**src/rtl/cpu_types_pkg.sv**
```systemverilog
// cpu_types_pkg: shared CPU types plus the register-file write arbiter's
// buffer entry and default buffer depth.
//   regbits_t      register select (5 bits, register 0 is the hard zero)
//   word_t         data word (32 bits)
//   rf_arb_entry_t one buffered writeback: destination select and data
//   rr_state_e     round-robin priority state of the arbiter
package cpu_types_pkg;

  localparam int REG_W  = 5;
  localparam int WORD_W = 32;

  typedef logic [REG_W-1:0]  regbits_t;
  typedef logic [WORD_W-1:0] word_t;

  typedef struct packed {
    regbits_t wsel;
    word_t    wdat;
  } rf_arb_entry_t;

  localparam int RF_ARB_DEPTH = 2;

  typedef enum logic {
    RR_ALU = 1'b0,
    RR_MEM = 1'b1
  } rr_state_e;

endpackage

```
**src/rtl/rf_wb_fifo.sv**
```systemverilog
// rf_wb_fifo: writeback buffer for one requester of the register-file write
// arbiter. Circular FIFO of rf_arb_entry_t, DEPTH a power of two (>= 2).
// Ports:
//   CLK, nRST         clock, asynchronous active-low reset (empties buffer)
//   push_i, din_i     write an entry (ignored when full)
//   pop_i             drop the head entry (ignored when empty)
//   full_o, empty_o   occupancy flags
//   head_o            oldest entry
//   ent_o, ent_vld_o  all slots in age order (index 0 = oldest) with
//                     per-slot valid, used for hazard matching
module rf_wb_fifo
  import cpu_types_pkg::*;
#(
  parameter int DEPTH = RF_ARB_DEPTH
) (
  input  logic                      CLK,
  input  logic                      nRST,
  input  logic                      push_i,
  input  logic                      pop_i,
  input  rf_arb_entry_t             din_i,
  output logic                      full_o,
  output logic                      empty_o,
  output rf_arb_entry_t             head_o,
  output rf_arb_entry_t [DEPTH-1:0] ent_o,
  output logic [DEPTH-1:0]          ent_vld_o
);

  localparam int PTR_W = $clog2(DEPTH);

  typedef logic [PTR_W-1:0] ptr_t;
  typedef logic [PTR_W:0]   cnt_t;

  rf_arb_entry_t mem_q [DEPTH];
  ptr_t          rd_ptr_q, rd_ptr_d;
  ptr_t          wr_ptr_q, wr_ptr_d;
  cnt_t          cnt_q, cnt_d;
  logic          do_push, do_pop;

  assign full_o  = (cnt_q == cnt_t'(DEPTH));
  assign empty_o = (cnt_q == '0);
  assign do_push = push_i & ~full_o;
  assign do_pop  = pop_i & ~empty_o;
  assign head_o  = mem_q[rd_ptr_q];

  // Pointers wrap naturally because DEPTH is a power of two.
  always_comb begin
    rd_ptr_d = rd_ptr_q;
    wr_ptr_d = wr_ptr_q;
    cnt_d    = cnt_q;
    if (do_push) wr_ptr_d = wr_ptr_q + ptr_t'(1);
    if (do_pop)  rd_ptr_d = rd_ptr_q + ptr_t'(1);
    case ({do_push, do_pop})
      2'b10:   cnt_d = cnt_q + cnt_t'(1);
      2'b01:   cnt_d = cnt_q - cnt_t'(1);
      default: cnt_d = cnt_q;
    endcase
  end

  always_ff @(posedge CLK or negedge nRST) begin
    if (!nRST) begin
      rd_ptr_q <= '0;
      wr_ptr_q <= '0;
      cnt_q    <= '0;
      for (int i = 0; i < DEPTH; i++) mem_q[i] <= '0;
    end else begin
      rd_ptr_q <= rd_ptr_d;
      wr_ptr_q <= wr_ptr_d;
      cnt_q    <= cnt_d;
      if (do_push) mem_q[wr_ptr_q] <= din_i;
    end
  end

  // Age-ordered view: slot i is the i-th oldest stored entry.
  always_comb begin
    ent_o     = '0;
    ent_vld_o = '0;
    for (int i = 0; i < DEPTH; i++) begin
      ent_o[i]     = mem_q[rd_ptr_q + ptr_t'(i)];
      ent_vld_o[i] = (cnt_t'(i) < cnt_q);
    end
  end

endmodule

```
**src/rtl/rf_write_arbiter.sv**
```systemverilog
// rf_write_arbiter: merges ALU and load writebacks onto the single register
// file write port. Each requester has its own rf_wb_fifo; the heads are
// arbitrated round-robin and the granted head is written and popped on the
// same edge. Pending entries are matched against the decode read selects to
// raise busy (stall) and, optionally, forward data.
// Optional feature: define RF_ARB_FWD_EN to enable forwarding of pending data
// on fwd1/fwd2; without it the fwd outputs are tied to zero.
// Ports:
//   CLK, nRST                         clock, async active-low reset
//   alu_valid/ready/wsel/wdat         requester 0 handshake and payload
//   mem_valid/ready/wsel/wdat         requester 1 handshake and payload
//   rf_WEN/rf_wsel/rf_wdat            register file write port
//   rsel1/rsel2                       read selects being decoded
//   busy1/busy2                       a buffered write targets rselN
//   fwd1_valid/dat, fwd2_valid/dat    forwarded pending data
// DEPTH must be a power of two and at least 2.
//
// Round-robin state (rr_q):
//   state  | meaning
//   RR_ALU | ALU wins if both buffers hold entries (reset value)
//   RR_MEM | MEM wins if both buffers hold entries
module rf_write_arbiter
  import cpu_types_pkg::*;
#(
  parameter int DEPTH = RF_ARB_DEPTH
) (
  input  logic     CLK,
  input  logic     nRST,
  input  logic     alu_valid,
  output logic     alu_ready,
  input  regbits_t alu_wsel,
  input  word_t    alu_wdat,
  input  logic     mem_valid,
  output logic     mem_ready,
  input  regbits_t mem_wsel,
  input  word_t    mem_wdat,
  output logic     rf_WEN,
  output regbits_t rf_wsel,
  output word_t    rf_wdat,
  input  regbits_t rsel1,
  input  regbits_t rsel2,
  output logic     busy1,
  output logic     busy2,
  output logic     fwd1_valid,
  output word_t    fwd1_dat,
  output logic     fwd2_valid,
  output word_t    fwd2_dat
);

  rf_arb_entry_t             alu_din, mem_din;
  rf_arb_entry_t             alu_head, mem_head;
  rf_arb_entry_t [DEPTH-1:0] alu_ent, mem_ent;
  logic [DEPTH-1:0]          alu_vld, mem_vld;
  logic                      alu_full, alu_empty, mem_full, mem_empty;
  logic                      alu_push, mem_push;
  logic                      gnt_alu, gnt_mem;
  rr_state_e                 rr_q, rr_d;
  logic [DEPTH-1:0]          alu_hit1, alu_hit2, mem_hit1, mem_hit2;

  // nRST gates ready so the handshake is closed while reset is held.
  assign alu_ready = nRST & ~alu_full;
  assign mem_ready = nRST & ~mem_full;

  // Writes to register 0 complete the handshake but are never buffered.
  assign alu_push = alu_valid & alu_ready & (alu_wsel != '0);
  assign mem_push = mem_valid & mem_ready & (mem_wsel != '0);

  assign alu_din = '{wsel: alu_wsel, wdat: alu_wdat};
  assign mem_din = '{wsel: mem_wsel, wdat: mem_wdat};

  rf_wb_fifo #(.DEPTH(DEPTH)) u_alu_fifo (
    .CLK       (CLK),
    .nRST      (nRST),
    .push_i    (alu_push),
    .pop_i     (gnt_alu),
    .din_i     (alu_din),
    .full_o    (alu_full),
    .empty_o   (alu_empty),
    .head_o    (alu_head),
    .ent_o     (alu_ent),
    .ent_vld_o (alu_vld)
  );

  rf_wb_fifo #(.DEPTH(DEPTH)) u_mem_fifo (
    .CLK       (CLK),
    .nRST      (nRST),
    .push_i    (mem_push),
    .pop_i     (gnt_mem),
    .din_i     (mem_din),
    .full_o    (mem_full),
    .empty_o   (mem_empty),
    .head_o    (mem_head),
    .ent_o     (mem_ent),
    .ent_vld_o (mem_vld)
  );

  always_ff @(posedge CLK or negedge nRST) begin
    if (!nRST) rr_q <= RR_ALU;
    else       rr_q <= rr_d;
  end

  // Any grant hands priority to the other requester for the next tie.
  always_comb begin
    gnt_alu = 1'b0;
    gnt_mem = 1'b0;
    rr_d    = rr_q;
    if (!alu_empty && !mem_empty) begin
      if (rr_q == RR_ALU) gnt_alu = 1'b1;
      else                gnt_mem = 1'b1;
    end else if (!alu_empty) begin
      gnt_alu = 1'b1;
    end else if (!mem_empty) begin
      gnt_mem = 1'b1;
    end
    if (gnt_alu) rr_d = RR_MEM;
    if (gnt_mem) rr_d = RR_ALU;
  end

  always_comb begin
    rf_WEN  = gnt_alu | gnt_mem;
    rf_wsel = '0;
    rf_wdat = '0;
    if (gnt_alu) begin
      rf_wsel = alu_head.wsel;
      rf_wdat = alu_head.wdat;
    end else if (gnt_mem) begin
      rf_wsel = mem_head.wsel;
      rf_wdat = mem_head.wdat;
    end
  end

  function automatic logic [DEPTH-1:0] match_vec(
    input rf_arb_entry_t [DEPTH-1:0] ent,
    input logic [DEPTH-1:0]          vld,
    input regbits_t                  rsel
  );
    logic [DEPTH-1:0] h;
    h = '0;
    for (int i = 0; i < DEPTH; i++)
      h[i] = vld[i] && (ent[i].wsel == rsel) && (rsel != '0);
    return h;
  endfunction

  assign alu_hit1 = match_vec(alu_ent, alu_vld, rsel1);
  assign alu_hit2 = match_vec(alu_ent, alu_vld, rsel2);
  assign mem_hit1 = match_vec(mem_ent, mem_vld, rsel1);
  assign mem_hit2 = match_vec(mem_ent, mem_vld, rsel2);

  assign busy1 = (|alu_hit1) | (|mem_hit1);
  assign busy2 = (|alu_hit2) | (|mem_hit2);

`ifdef RF_ARB_FWD_EN
  // Slots are age ordered, so the last hit in the scan is the youngest.
  function automatic word_t youngest(
    input rf_arb_entry_t [DEPTH-1:0] ent,
    input logic [DEPTH-1:0]          hit
  );
    word_t d;
    d = '0;
    for (int i = 0; i < DEPTH; i++)
      if (hit[i]) d = ent[i].wdat;
    return d;
  endfunction

  // When both buffers match, cross-requester order is unknown: no forward,
  // the stall on busy resolves it.
  assign fwd1_valid = (|alu_hit1) ^ (|mem_hit1);
  assign fwd2_valid = (|alu_hit2) ^ (|mem_hit2);
  assign fwd1_dat   = !fwd1_valid ? '0 :
                      (|alu_hit1) ? youngest(alu_ent, alu_hit1) :
                                    youngest(mem_ent, mem_hit1);
  assign fwd2_dat   = !fwd2_valid ? '0 :
                      (|alu_hit2) ? youngest(alu_ent, alu_hit2) :
                                    youngest(mem_ent, mem_hit2);
`else
  assign fwd1_valid = 1'b0;
  assign fwd2_valid = 1'b0;
  assign fwd1_dat   = '0;
  assign fwd2_dat   = '0;
`endif

endmodule

```
**config.mk**
```make
export PLATFORM = ihp-sg13g2
export DESIGN_NAME = rf_write_arbiter
export DESIGN_NICKNAME = d
export VERILOG_FILES = /design/src/rtl/cpu_types_pkg.sv /design/src/rtl/rf_wb_fifo.sv /design/src/rtl/rf_write_arbiter.sv
export SDC_FILE = /design/constraint.sdc
export NUM_CORES = 1
export LEC_CHECK = 0
export BUFFER_PORTS_ARGS = -buffer_cell sg13g2_buf_2
export CORE_AREA = 35 35 245 248
export CTS_CLUSTER_DIAMETER = 50
export DETAILED_ROUTE_END_ITERATION = 12
export DIE_AREA = 0 0 280 283
export PLACE_DENSITY = 0.56
export RECOVER_POWER = 100
export SLEW_MARGIN = 20
export SYNTH_ARGS = -nofsm -noshare
export SYNTH_HDL_FRONTEND = slang
export SYNTH_SLANG_ARGS = --single-unit
```
**constraint.sdc**
```tcl
create_clock -name CLK -period 2.3 [get_ports CLK]
set_clock_uncertainty 0.05 [all_clocks]
set_input_delay 0.46 -clock CLK [delete_from_list [all_inputs] [get_ports CLK]]
set_output_delay 0.46 -clock CLK [all_outputs]
set_load 0.02 [all_outputs]
```
# After elaboration in Yosys (flattened, before gate mapping)

Index checks and enable logic that the tools add are counted.

Equality and inequality tests: 14
Muxes and demuxes: 33
Bitwise logic cells: 23
Add/subtract/negate cells: 8
Order comparisons: 12
Reductions and logical operators: 34

Operators with widths:

| kind                                                                   | count |
|---|---|
| 37-bit 2-to-1 mux                                                      | 14 |
| 74-bit bitwise mux                                                     | 2 |
| 37-bit demux with 1-bit select                                         | 2 |
| 32-bit 2-to-1 mux                                                      | 2 |
| 5-bit equality test                                                    | 8 |
| 5-bit nonzero test                                                     | 4 |
| 1-bit logical AND                                                      | 19 |
| 2-bit greater-or-equal comparator (second input constant)              | 6 |
| 1-bit inverter with 2-bit output                                       | 6 |
| 1-bit bitwise AND                                                      | 10 |
| 5-bit 2-to-1 mux                                                       | 2 |
| 1-bit 2-to-1 mux                                                       | 9 |
| 2-bit equality test (second input constant)                            | 4 |
| 1-bit by 2-bit < comparator with 1-bit output (first input constant)   | 4 |
| 2-bit case mux with 2 select lines                                     | 2 |
| 2-bit OR reduction                                                     | 4 |
| 2-bit nonzero test                                                     | 3 |
| 1-bit adder (second input constant)                                    | 4 |
| 2-bit by 1-bit adder with 2-bit output (second input constant)         | 2 |
| 2-bit by 1-bit equality test with 1-bit output (second input constant) | 2 |
| 2-bit zero test                                                        | 2 |
| 2-bit by 1-bit < comparator with 1-bit output (second input constant)  | 2 |
| 1-bit inverter                                                         | 4 |
| 2-bit by 1-bit subtractor with 2-bit output (second input constant)    | 2 |
| 2 further kinds                                                        | 5 |

Bits of input ports: 88
Bits in registers: 157
Output and inout port bits: 108
Word-level logic and storage cells: 139

# Logic depth before layout (Yosys ltp)

Gate-level depths: netlist (run 1).

Depth after elaboration: 10
Gate-level depth with buffers: 9
Mapped depth without buffers: 5

# Modules after synthesis

A second synthesis (run 1) with hierarchy kept.

Cell total of the unflattened synthesis: 833
Area, all modules: 16745.3 sq um

By module, submodules not included:

| module           | area each (sq um) | instances | cells each | seq. area each (sq um) |
|---|---|---|---|---|
| rf_wb_fifo       | 7230.4            | 2         | 301        | 3821.1 |
| rf_write_arbiter | 2284.5            | 1         | 231        | 49.0 |

# Worst setup path before layout (run 1)

OpenSTA, ideal clock, no wires.

Path kind: input -> output
From: in rsel1[0]
To: out busy1
Cell stages on the path: 5
Buffers on the path: 1
Data required time: 1790 ps
Setup slack: 674 ps
Data arrival time: 1116 ps
Cells stage by stage: buf_1 -> xor2_1 -> nor4_1 -> a22oi_1 -> a22oi_1

Word-level cells in the longest chain between the ends: 5
Elaborated cells on any way between the ends: 16
Classes of those cells: eq/ne (4); bitwise (1); reduce/logical (11)

RTL lines:

| element                        | RTL line                | RTL |
|---|---|---|
| from (decl)                    | rf_write_arbiter.sv:40  | `input regbits_t rsel1,` |
| 5-bit equality test            | rf_write_arbiter.sv:140 | `h[i] = vld[i] && (ent[i].wsel == rsel) && (rsel != '0);` |
| 1-bit logical AND (2 in a row) | rf_write_arbiter.sv:140 |  |
| 2-bit OR reduction             | rf_write_arbiter.sv:149 | `assign busy1 = (\|alu_hit1) \| (\|mem_hit1);` |
| 1-bit bitwise OR (*)           | rf_write_arbiter.sv:149 |  |
| to (decl)                      | rf_write_arbiter.sv:42  | `output logic busy1,` |

Every way passes the cells marked *; elsewhere a longest branch is shown, timed or not.

# Worst setup path after layout (run 1)

From: reg u_mem_fifo.rd_ptr_q
To: out busy1

Word-level cells in the longest chain between the ends: 10
Elaborated cells on any way between the ends: 17
Classes of those cells: add/sub (1); eq/ne (2); mux (6); bitwise (3); reduce/logical (5)

RTL lines:

| element                                                | RTL line                | RTL |
|---|---|---|
| from (decl)                                            | rf_wb_fifo.sv:34        | `ptr_t rd_ptr_q, rd_ptr_d;` |
| from (signal assigned)                                 | rf_wb_fifo.sv:66        | `rd_ptr_q <= rd_ptr_d;` |
| 1-bit adder                                            | rf_wb_fifo.sv:78        | `ent_o[i] = mem_q[rd_ptr_q + ptr_t'(i)];` |
| 1-bit inverter with 2-bit output (not written as such) | rf_wb_fifo.sv:78        |  |
| 37-bit 2-to-1 mux (not written as such) (3 in a row)   | rf_wb_fifo.sv:78        |  |
| 5-bit equality test                                    | rf_write_arbiter.sv:140 |  |
| 1-bit logical AND (2 in a row)                         | rf_write_arbiter.sv:140 |  |
| 2-bit OR reduction (*)                                 | rf_write_arbiter.sv:149 |  |
| 1-bit bitwise OR (*)                                   | rf_write_arbiter.sv:149 |  |

Every way passes the cells marked *; elsewhere a longest branch is shown, timed or not. The select of a mux whose other input is x is not followed.

==> summary.md, run 1 <==
| Metric | Value |
|---|---|
| Run status | complete, but fails checks |
| Violations in the final reports | fanout limit |
| Register bit count reported by yosys | 157 |
| Weighted congestion reported at the end of routability-driven placement | between 0.5 and 0.6 |
| Number of cells after detailed placement | roughly 870 |
| Chip width | 280 um |
| Total gr overflow | 0 |
| Starting Density | a little over a third |
| Highest net fanout along the worst path | 8 |
| Library cell with the highest instance count after synthesis | sg13g2_mux2_1 |
| Maximum vdd drop | about 0.0096 V |
| Share of synthesized area occupied by flip-flops and latches | approximately half |
| Count of unresolved DRC violations after routing | 0 |
| Max-capacitance violation count | 0 |
| Arrival time reported for the critical path endpoint | between 1.5 and 2 ns |
| RSZ-0062 raised after global routing | false |
| Share of layout cells above drive strength 1 | between 15 and 20% |
| Gate count after technology mapping | about 720 |
| Clock period minus final worst setup slack | 2.15 ns |
| Total of cells resized after clock tree synthesis | 2 |
| Inserted Diodes | 0 |
| Die Area | roughly 0.079 mm^2 |
| Maximum buffer depth of the clock tree | 3 |
| Syn Area/Cell | 21.2 um^2 |
| Utilization of the core after routing | ~40% |
| Pwr per Cell Area | about 780 mW/mm^2 |
| First-pass DRT Iterations | 4 |
| Setup violation total in the final timing report | 0 |
| Max-fanout violation count | 1 |
| Number of global-route vias before repair | 6026 |
| Leakage | around 1700 nW |
| Setup tns final | 0 ns |
| Cell area after technology mapping | 0.0152 mm^2 |
| Hold buffers post-CTS | 0 |
| CTS tree | done |
| Detail Route Antenna Nets | 0 |
| Type of the most critical hold path | in -> reg |
| Average vias per placed instance | approximately 5.8 |
| Total global routing track utilization | under 10% |
| Slew headroom | 86.2% |
| Maximum operating frequency | around 470 MHz |
| Top cells by area, synth | sg13g2_dfrbpq_1, sg13g2_mux2_1, sg13g2_buf_1 |
| Share of the synthesized area in the top cell type | 50.7% |
| Non-Filler Instances | ~930 |
| Pin count of the biggest net entering global routing | 17 |
| Count of nets after finishing | 1013 |
| Global-route wire length before repair | between 40 and 50 mm |
| Launching element type of the critical path | register |
| Num CTS Buffers | 49 |
| Sink count of the clock tree | ~160 |
| Core Region | 0.0436 mm^2 |
| Total vias in the final route | around 5300 |
| Clock tree root driver cell | sg13g2_buf_8 |
| Hold Fails Final Rpt | 0 |
| Endpoint required time on the critical path | around 1.8 ns |
| Layout Area Growth over Synthesis | 15.2% |
| Clock Latency Late Sink | 0.37 ns |
| Die span in y | ~280 um |
| Cell type with the highest aggregate area in the netlist | sg13g2_dfrbpq_1 |
| Number of tapcells | 0 |
| Synth top cells by count | sg13g2_mux2_1, sg13g2_dfrbpq_1, sg13g2_buf_1, sg13g2_a21oi_1, sg13g2_nor2b_1 |
| Final worst-path setup slack | 0.150 ns |
| Crit share post-route | slightly above 90% |
| Port buffer count | between 100 and 150 |
| Final HPWL DP | approximately 27 mm |
| Kind of capture point of the worst setup path | primary output |
| Type of the setup path with the least slack | reg -> out |
| Measured slew at the worst slew-check pin | 0.347 ns |
| Number of placed I/O pins | just under 200 |
| Total detailed-routing wirelength | around 34 mm |
| Worst-case setup slack after placement | approximately 0.28 ns |
| Postcts setup bufs | 0 |
| Primary flip-flop cell chosen by synthesis mapping | sg13g2_dfrbpq_1 |
| Clock H-tree levels | 5 |
| Post-layout total power | roughly 14 mW |
| DRC marker count from the first detailed-route iteration | between 200 and 250 |
| Warnings, synthesis | 1 |
| Number of antenna violations at the first check in global routing | 0 |
| Mean routed wirelength per cell | roughly 37 um |
| Number of distinct standard cells referenced by the synthesized netlist | 29 |
| CTS clk-pin slew, worst paths | around 0.030 ns |
| Max Slew Vio Count | 0 |
| Number of placement rows | 55 |
-- cell usage in the layout, fill, tap and decap left out --
cell / instances
sg13g2_a21oi_1: 35
sg13g2_a21oi_2: 1
sg13g2_a22oi_1: 11
sg13g2_and2_1: 8
sg13g2_and2_2: 1
sg13g2_and3_1: 2
sg13g2_buf_1: 102
sg13g2_buf_16: 16
sg13g2_buf_2: 104
sg13g2_buf_4: 1
sg13g2_buf_8: 33
sg13g2_dfrbpq_1: 155
sg13g2_dfrbpq_2: 2
sg13g2_inv_1: 11
sg13g2_mux2_1: 200
sg13g2_nand2_1: 33
sg13g2_nand2b_1: 3
sg13g2_nand2b_2: 1
sg13g2_nor2_1: 10
sg13g2_nor2_2: 1
sg13g2_nor2b_1: 36
sg13g2_nor4_1: 8
sg13g2_nor4_2: 4
sg13g2_o21ai_1: 33
sg13g2_or2_1: 1
sg13g2_tielo: 66
sg13g2_xnor2_1: 15
sg13g2_xor2_1: 33
-- flip-flops by register name (all words and copies together), names as in the netlist --
| name | count |
|---|---|
| u_mem_fifo.mem_q | 74 |
| u_mem_fifo.cnt_q | 2 |
| u_mem_fifo.rd_ptr_q | 1 |
| u_alu_fifo.rd_ptr_q | 1 |
| rr_q | 1 |
| u_alu_fifo.mem_q | 74 |
| u_alu_fifo.wr_ptr_q | 1 |
| u_mem_fifo.wr_ptr_q | 1 |
| u_alu_fifo.cnt_q | 2 |
-- per-layer routing --
metal / up-vias / wire length [um] / track usage (%)
Metal1: 2879 / - / -
Metal2: 2408 / 16700 / 12.4
Metal3: 45 / 17000 / 9.92
Metal4: 0 / 259 / 0
Metal5: - / 0 / 0
-- per-stage QoR --
stage	area, um^2	hold slack, ns
2_1_floorplan	15700	0.224
3_3_place_gp	16100	0.237
3_5_place_dp	16100	0.242
4_1_cts	17700	0.202
5_1_grt	17500	0.187
6_report	17500	0.233
-- cell type report --
class / count / area (um^2)
fill: 2671 / 26100
sequential: 157 / 7690
multi-input combinational: 436 / 6060
timing repair buffer: 207 / 1700
clock buffer: 49 / 1500
tie: 66 / 479
inverter: 8 / 43.5
clock inverter: 3 / 16.3
-- critical path, stage by stage, from the launching register on --
cell and delay (ns):
sg13g2_dfrbpq_2 0.24, sg13g2_buf_4 0.15, sg13g2_mux2_1 0.22, sg13g2_xor2_1 0.13, sg13g2_nor4_2 0.17, sg13g2_a22oi_1 0.10, sg13g2_a22oi_1 0.12, sg13g2_buf_2 0.13
-- worst paths after layout --
check | cells past startpoint | startpoint | slack, ns | endpoint
max | 7 | u_mem_fifo.rd_ptr_q$_DFFE_PN0P_ | 0.15 | busy1
min reg2reg | 1 | u_mem_fifo.wr_ptr_q$_DFFE_PN0P_ | 0.24 | u_mem_fifo.wr_ptr_q$_DFFE_PN0P_
min | 2 | mem_wdat[21] | 0.23 | u_mem_fifo.mem_q[58]$_DFFE_PN0P_
max reg2reg | 7 | u_alu_fifo.cnt_q[0]$_DFFE_PN0P_ | 0.29 | u_alu_fifo.mem_q[39]$_DFFE_PN0P_
min in group asynchronous | 1 | nRST | 0.44 | u_mem_fifo.mem_q[70]$_DFFE_PN0P_
max in group asynchronous | 5 | nRST | 0.74 | u_alu_fifo.mem_q[71]$_DFFE_PN0P_
-- report_power, final --
group	internal, mW	switching, mW	total, mW
sequential	5.59	0.495	6.09
clock	2.06	0.917	2.98
combinational	2.25	2.35	4.59
total	9.90	3.76	13.7
-- kinds of logic after synthesis --
logic type	synth area share, %
AOI/OAI and AO/OA	4.94
muxes	23.9
buffers and inverters	9.49
xor gates and xnor gates	4.59
DFF	50.7
other	0.0478
and+or+nand+nor	6.38
(Power assumes the default switching activity.)
==> inputs of run 2 (changes only) <==
--- a/config.mk
+++ b/config.mk
@@ -6,6 +6,7 @@
 export NUM_CORES = 1
 export LEC_CHECK = 0
 export BUFFER_PORTS_ARGS = -buffer_cell sg13g2_buf_2
+export CAP_MARGIN = 5
 export CORE_AREA = 35 35 245 248
 export CTS_CLUSTER_DIAMETER = 50
 export DETAILED_ROUTE_END_ITERATION = 12
==> constraint.sdc (replaced) <==
create_clock -name CLK -period 2.52 [get_ports CLK]
set_clock_uncertainty 0.05 [all_clocks]
set_input_delay 0.504 -clock CLK [delete_from_list [all_inputs] [get_ports CLK]]
set_output_delay 0.504 -clock CLK [all_outputs]
set_load 0.02 [all_outputs]
==> run 2 against run 1 <==
Against the previous run: highest routed layer unchanged; sequential power fell by 8.7%; wire length down 0.99%; via count shrank 0.47%; flip-flop and latch count is the same; hold slack improved by 0.0039 ns; combinational power decreased by 10%; the flow still finishes with violations (fanout limit); die area stayed put; first-iteration DRC count fell by 7.6%.
==> summary.md, run 2 (same netlist as run 1, synthesis figures left out) <==
| Metric | Value |
|---|---|
| Slew headroom | 80.1% (-6.0 points) |
| Postcts setup bufs | 0 (unchanged) |
| Setup violation total in the final timing report | 0 (unchanged) |
| Depth of the most critical reg-to-reg path | 6 (-1) |
| CTS tree | done |
| Total gr overflow | 0 (unchanged) |
| Count of unresolved DRC violations after routing | 0 (unchanged) |
| Weighted congestion reported at the end of routability-driven placement | 0.565 (-0.32%) |
| Clock Latency Late Sink | 0.37 ns (about the same) |
| Maximum buffer depth of the clock tree | 3 (unchanged) |
| Final HPWL DP | 27.3 mm (-0.38%) |
| Most common cell type on the critical path | sg13g2_buf_1 |
| Flop2flop setup slack | 0.76 ns (+0.47 ns) |
| Count of nets after finishing | 1011 (-0.20%) |
| Setup tns final | 0 ns (unchanged) |
| Leading cell types in the layout, fill and taps excluded | sg13g2_mux2_1, sg13g2_dfrbpq_1, sg13g2_buf_1 |
| Post-layout total power | 12.4 mW (-9.1%) |
| Non-Filler Instances | 924 (-0.22%) |
| Share of layout cells above drive strength 1 | 15.8% (-1.9 points) |
| Most common cell after layout, fill and taps aside | sg13g2_mux2_1 |
| Detail Route Antenna Nets | 0 (unchanged) |
| Final worst-path setup slack | 0.205 ns (+0.0542 ns) |
| Violations in the final reports | fanout limit |
| Run status | complete, but fails checks |
| Leakage | 1760 nW (+0.92%) |
| Biggest cell delay along the critical path | 0.23 ns (about the same) |
| Port buffer count | 129 (unchanged) |
| Arrival time reported for the critical path endpoint | 1.76 ns (+0.12 ns) |
| Number of cells after detailed placement | 872 (-0.23%) |
| Launch point of the worst reg-to-reg path | u_mem_fifo.cnt_q[1]$_DFFE_PN0P_ |
| Max-capacitance violation count | 0 (unchanged) |
| DRT Metal2 WL | 17.0 mm (+1.8%) |
| Ordered cell list for the critical path | buf_1, buf_1, buf_1, buf_1, a21oi_1, o21ai_1, buf_1 |
| Registers with the highest flip-flop counts | u_alu_fifo.mem_q: 74 flops, u_mem_fifo.mem_q: 74 flops |
| Number of tapcells | 0 (unchanged) |
| DRC marker count from the first detailed-route iteration | 195 (-7.6%) |
| Maximum operating frequency | 432 MHz |
| Total global routing track utilization | 5.52% (-0.016 points) |
| Number of placement rows | 55 (unchanged) |
| Layout Area Growth over Synthesis | 14.7% |
| Die span in y | 283 um (unchanged) |
| Max-fanout violation count | 1 (unchanged) |
| Type of the setup path with the least slack | reg -> out |
| Mean routed wirelength per cell | 36.3 um (-0.78%) |
| Crit share post-route | just over 90% |
| First-pass DRT Iterations | 4 (unchanged) |
| Number of placed I/O pins | 196 (unchanged) |
| Slowest stage cell on the critical path | sg13g2_buf_1 |
| Die Area | 0.0792 mm^2 (unchanged) |
| Num CTS Buffers | 49 (unchanged) |
| Pwr per Cell Area | 713 mW/mm^2 (-8.8%) |
| Global-route wire length before repair | 47.9 mm (+0.32%) |
| Utilization of the core after routing | 40.0% (-0.17 points) |
| Type of the most critical hold path | reg -> reg |
| Worst-case setup slack after placement | 0.520 ns (+0.237 ns) |
| Measured slew at the worst slew-check pin | 0.498 ns (+0.151 ns) |
| CTS clk-pin slew, worst paths | 0.03 ns (about the same) |
| RSZ-0062 raised after global routing | false |
| Clock period minus final worst setup slack | ~2.3 ns |
| Total of cells resized after clock tree synthesis | 0 (-2) |
| Hold buffers post-CTS | 0 (unchanged) |
| Max Slew Vio Count | 0 (unchanged) |
| Total vias in the final route | 5307 (-0.47%) |
| Chip width | 280 um (unchanged) |
| Launching element type of the critical path | register |
| Total detailed-routing wirelength | 33.6 mm (-0.99%) |
| Maximum vdd drop | 0.00881 V (-7.7%) |
| Launching element of the worst setup path | u_alu_fifo.rd_ptr_q$_DFFE_PN0P_ |
| Pin count of the biggest net entering global routing | 17 (unchanged) |
| Kind of capture point of the worst setup path | primary output |
| Filler Cell Count | 2623 (-1.8%) |
| Critical Path Sink | rf_wdat[23] |
| Clock H-tree levels | 5 (unchanged) |
| Number of antenna violations at the first check in global routing | 0 (unchanged) |
| Routed wire length on Metal3 | 16.4 mm (-3.3%) |
| Reg-to-Reg End | u_mem_fifo.mem_q[44]$_DFFE_PN0P_ |
| Hold Fails Final Rpt | 0 (unchanged) |
| Endpoint required time on the critical path | 1.97 ns (+0.18 ns) |
| Average vias per placed instance | 5.74 (-0.25%) |
| Inserted Diodes | 0 (unchanged) |
| Clock tree root driver cell | sg13g2_buf_8 |
| Number of global-route vias before repair | 6064 (+0.63%) |
| Amount of wire on Metal4 after detailed routing | 182 um (-30%) |
| Starting Density | 34.8% (unchanged) |
| Sink count of the clock tree | 157 (unchanged) |
| Core Region | 0.0436 mm^2 (unchanged) |
| Highest net fanout along the worst path | 8 (unchanged) |
[run 2: cell types whose count changed in the layout (fill, tap and decap cells not counted), sizes merged]
cell / before / now
buf: 256 / 254
[run 2: cell type report]
type / instances / area, um^2 / area share (%)
timing repair buffer: 205 / 1650 / 9.50
inverter: 8 / 43.5 / 0.250
clock inverter: 3 / 16.3 / 0.0937
sequential: 157 / 7690 / 44.2
tie: 66 / 479 / 2.75
multi-input combinational: 436 / 6030 / 34.6
clock buffer: 49 / 1500 / 8.63
[run 2: critical path: cells and delay by family (launching register included)]
family | cells | cell delay [ns]
AOI/OAI and AO/OA | 2 | 0.19
buffers and inverters | 5 | 0.98
DFF | 1 | 0.21
[run 2: worst min-delay path by stage]
| stage | from | to | slack [ns] | cells after the start |
|---|---|---|---|---|
| floorplan | u_alu_fifo.wr_ptr_q$_DFFE_PN0P_ | u_alu_fifo.wr_ptr_q$_DFFE_PN0P_ | 0.22 | 1 |
| global placement | u_mem_fifo.wr_ptr_q$_DFFE_PN0P_ | u_mem_fifo.wr_ptr_q$_DFFE_PN0P_ | 0.24 | 1 |
| detailed placement | u_mem_fifo.wr_ptr_q$_DFFE_PN0P_ | u_mem_fifo.wr_ptr_q$_DFFE_PN0P_ | 0.24 | 1 |
| CTS | mem_wdat[0] | u_mem_fifo.mem_q[0]$_DFFE_PN0P_ | 0.25 | 2 |
| global route | alu_wdat[11] | u_alu_fifo.mem_q[48]$_DFFE_PN0P_ | 0.23 | 2 |
| finish | u_mem_fifo.wr_ptr_q$_DFFE_PN0P_ | u_mem_fifo.wr_ptr_q$_DFFE_PN0P_ | 0.24 | 1 |
[run 2: stage by stage]
stage	hold slack (ns)	area (um^2)
finish	0.237	17400
global route	0.227	17400
CTS	0.251	17500
detailed placement	0.240	16000
global placement	0.237	16000
floorplan	0.224	15700
[run 2: layer usage]
metal   vias to the layer above  GRT usage, %  share of wire, %
Metal1                     2869             -                 -
Metal2                     2406          12.4                51
Metal3                       32          9.84                49
Metal4                        0             0              0.54
Metal5                        -             0                 0
[run 2: where the power goes]
part | internal (mW) | switching [mW]
clock network | 1.88 | 0.832
registers | 5.10 | 0.463
logic | 2.00 | 2.14
==> inputs of run 3 (changes only) <==
--- a/config.mk
+++ b/config.mk
@@ -7,11 +7,11 @@
 export LEC_CHECK = 0
 export BUFFER_PORTS_ARGS = -buffer_cell sg13g2_buf_2
 export CAP_MARGIN = 5
-export CORE_AREA = 35 35 245 248
+export CORE_AREA = 35 35 216 219
 export CTS_CLUSTER_DIAMETER = 50
 export DETAILED_ROUTE_END_ITERATION = 12
-export DIE_AREA = 0 0 280 283
-export PLACE_DENSITY = 0.56
+export DIE_AREA = 0 0 251 254
+export PLACE_DENSITY = 0.72
 export RECOVER_POWER = 100
 export SLEW_MARGIN = 20
 export SYNTH_ARGS = -nofsm -noshare
==> run 3 against run 2 <==
Against the previous run: the flow still finishes with violations (fanout limit); power about the same; sequential share of layout area decreased by 0.070 points; via count increased by 1.0%; fmax decreased by 2.0%; critical path depth unchanged; flip-flop and latch count unchanged; critical path type unchanged; largest power group unchanged.
==> summary.md, run 3 (same netlist as run 1, synthesis figures left out) <==
| Metric | Value |
|---|---|
| Run status | complete, but fails checks |
| Violations in the final reports | fanout limit |
| First-pass DRT Iterations | 4 (unchanged) |
| Total detailed-routing wirelength | 32.2 mm (-4.2%) |
| Layout Area Growth over Synthesis | 14.9% |
| Most common cell type on the critical path | sg13g2_buf_1 |
| Clock tree root driver cell | sg13g2_buf_8 |
| Mean routed wirelength per cell | 34.7 um (-4.5%) |
| Starting Density | 47.2% (+12 points) |
| Metal4 Use GR | 0.0865% (+0.087 points) |
| Placement Cell Area | 0.0160 mm^2 (+0.31%) |
| Most common cell after layout, fill and taps aside | sg13g2_mux2_1 |
| Area occupied by multi-input gates | 0.00603 mm^2 (about the same) |
| Detail Route Antenna Nets | 0 (unchanged) |
| Leading cell types in the layout, fill and taps excluded | sg13g2_mux2_1, sg13g2_dfrbpq_1, sg13g2_buf_1 |
| Highest net fanout along the worst path | 8 (unchanged) |
| Global-route wire length before repair | 46.4 mm (-3.2%) |
| Chip width | 251 um (-10%) |
| Count of unresolved DRC violations after routing | 0 (unchanged) |
| Max Slew Vio Count | 0 (unchanged) |
| Most Used Layer, Global Route | Metal2 |
| Kind of capture point of the worst setup path | primary output |
| Slew headroom | 82.2% (+2.0 points) |
| Number of global-route vias before repair | 5939 (-2.1%) |
| Crit share post-route | 93.7% (+1.8 points) |
| Number of placement rows | 47 (-15%) |
| Total global routing track utilization | 6.61% (+1.1 points) |
| Num CTS Buffers | 49 (unchanged) |
| Utilization of the core after routing | 54.3% (+14 points) |
| Post-layout total power | 12.4 mW (about the same) |
| Registers with the highest flip-flop counts | u_alu_fifo.mem_q: 74 flops, u_mem_fifo.mem_q: 74 flops |
| Total vias in the final route | 5362 (+1.0%) |
| Core Region | 0.0321 mm^2 (-26%) |
| Postcts setup bufs | 0 (unchanged) |
| Metal3 track utilization from global routing | 11.2% (+1.4 points) |
| Arrival time reported for the critical path endpoint | 1.81 ns (+0.05 ns) |
| Count of nets after finishing | 1014 (+0.30%) |
| Maximum operating frequency | 423 MHz (-2.0%) |
| Sink count of the clock tree | 157 (unchanged) |
| Largest delay share family, worst path | buffers and inverters |
| Launching element type of the critical path | register |
| Setup violation total in the final timing report | 0 (unchanged) |
| Weighted congestion reported at the end of routability-driven placement | 0.577 (+2.1%) |
| Port buffer count | 129 (unchanged) |
| Total gr overflow | 0 (unchanged) |
| Average vias per placed instance | 5.78 (+0.71%) |
| Clock Latency Late Sink | 0.37 ns (about the same) |
| Type of the most critical hold path | reg -> reg |
| CTS tree | done |
| Max-fanout violation count | 1 (unchanged) |
| Type of the setup path with the least slack | reg -> out |
| Die span in y | 254 um (-10%) |
| Clock H-tree levels | 5 (unchanged) |
| Final worst-path setup slack | 0.158 ns (-0.0464 ns) |
| Routing usage on Metal2 | 15.5% (+3.0 points) |
| Maximum vdd drop | 0.0123 V (+40%) |
| Number of placed I/O pins | 196 (unchanged) |
| Worst-case setup slack after placement | 0.518 ns (-0.00222 ns) |
| Endpoint required time on the critical path | 1.97 ns (about the same) |
| Pwr per Cell Area | 711 mW/mm^2 (-0.23%) |
| Inserted Diodes | 0 (unchanged) |
| Buffering stage count on the worst path with inverters included | 4 (-1) |
| Clock period minus final worst setup slack | 2.36 ns (+0.0464 ns) |
| Setup tns final | 0 ns (unchanged) |
| Leakage | 1040 nW (-41%) |
| Slowest stage cell on the critical path | sg13g2_buf_1 |
| Filler Cell Count | 1710 (-35%) |
| Number of antenna violations at the first check in global routing | 0 (unchanged) |
| DRC marker count from the first detailed-route iteration | 171 (-12%) |
| Ordered cell list for the critical path | buf_1, buf_1, buf_1, mux2_1, nand2_1, o21ai_1, buf_2 |
| Biggest cell delay along the critical path | 0.29 ns (+0.06 ns) |
| Final HPWL DP | 26.1 mm (-4.4%) |
| Measured slew at the worst slew-check pin | 0.447 ns (-0.0509 ns) |
| Number of tapcells | 0 (unchanged) |
| Non-Filler Instances | 927 (+0.32%) |
| Hold buffers post-CTS | 0 (unchanged) |
| Worst hold margin | 0.232 ns (-0.00485 ns) |
| Share of layout cells above drive strength 1 | 15.9% (+0.057 points) |
| Total of cells resized after clock tree synthesis | 0 (unchanged) |
| Design Area, Final | 0.0174 mm^2 (+0.14%) |
| Die Area | 0.0638 mm^2 (-20%) |
| RSZ-0062 raised after global routing | false |
| CTS clk-pin slew, worst paths | 0.03 ns (about the same) |
| Combined flip-flop and latch cell area | 0.00769 mm^2 (about the same) |
| Number of cells after detailed placement | 875 (+0.34%) |
| Max-capacitance violation count | 0 (unchanged) |
| Hold Fails Final Rpt | 0 (unchanged) |
| Pin count of the biggest net entering global routing | 17 (unchanged) |
| Maximum buffer depth of the clock tree | 3 (unchanged) |
==> run 3: cell types whose count changed in the layout (fill, tap and decap cells not counted), sizes merged <==
cell,previous run,this run
buf,254,257
==> run 3: layout make-up <==
cell class,instances,share of cell area [%]
clock inverters,3,0.0936
flip-flops and latches,157,44.1
inverters,8,0.250
clock buffers,49,8.62
multi-input cells,436,34.6
tie cells,66,2.75
repair buffers,208,9.62
==> run 3: worst register-to-register path, stage delays in order (launching register included) <==
cell and delay [ns]:
sg13g2_dfrbpq_1 0.22, sg13g2_nand2b_2 0.11, sg13g2_and2_2 0.11, sg13g2_and3_1 0.19, sg13g2_nor2b_1 0.41, sg13g2_buf_1 0.22
sg13g2_buf_1 0.27, sg13g2_mux2_1 0.22
==> run 3: final timing paths <==
path	start	end	slack (ns)	cells after the start
max in group asynchronous	nRST	u_mem_fifo.wr_ptr_q$_DFFE_PN0P_	0.79	6
min in group asynchronous	nRST	u_alu_fifo.mem_q[51]$_DFFE_PN0P_	0.49	1
max	u_mem_fifo.rd_ptr_q$_DFFE_PN0P_	rf_wdat[9]	0.16	7
min	u_alu_fifo.wr_ptr_q$_DFFE_PN0P_	u_alu_fifo.wr_ptr_q$_DFFE_PN0P_	0.23	1
min reg2reg	u_alu_fifo.wr_ptr_q$_DFFE_PN0P_	u_alu_fifo.wr_ptr_q$_DFFE_PN0P_	0.23	1
max reg2reg	u_alu_fifo.cnt_q[0]$_DFFE_PN0P_	u_alu_fifo.mem_q[65]$_DFFE_PN0P_	0.61	7
==> run 3: where the power goes <==
group	internal [mW]	total, mW	switching (mW)
registers	5.10	5.56	0.460
logic	2.01	4.14	2.13
clock network	1.88	2.70	0.814
==> run 3: per-layer routing <==
metal / share of wire [%] / vias up / wire length [um]
Metal1: - / 2876 / -
Metal2: 51 / 2439 / 16500
Metal3: 47 / 47 / 15300
Metal4: 1.2 / 0 / 402
Metal5: 0 / - / 0
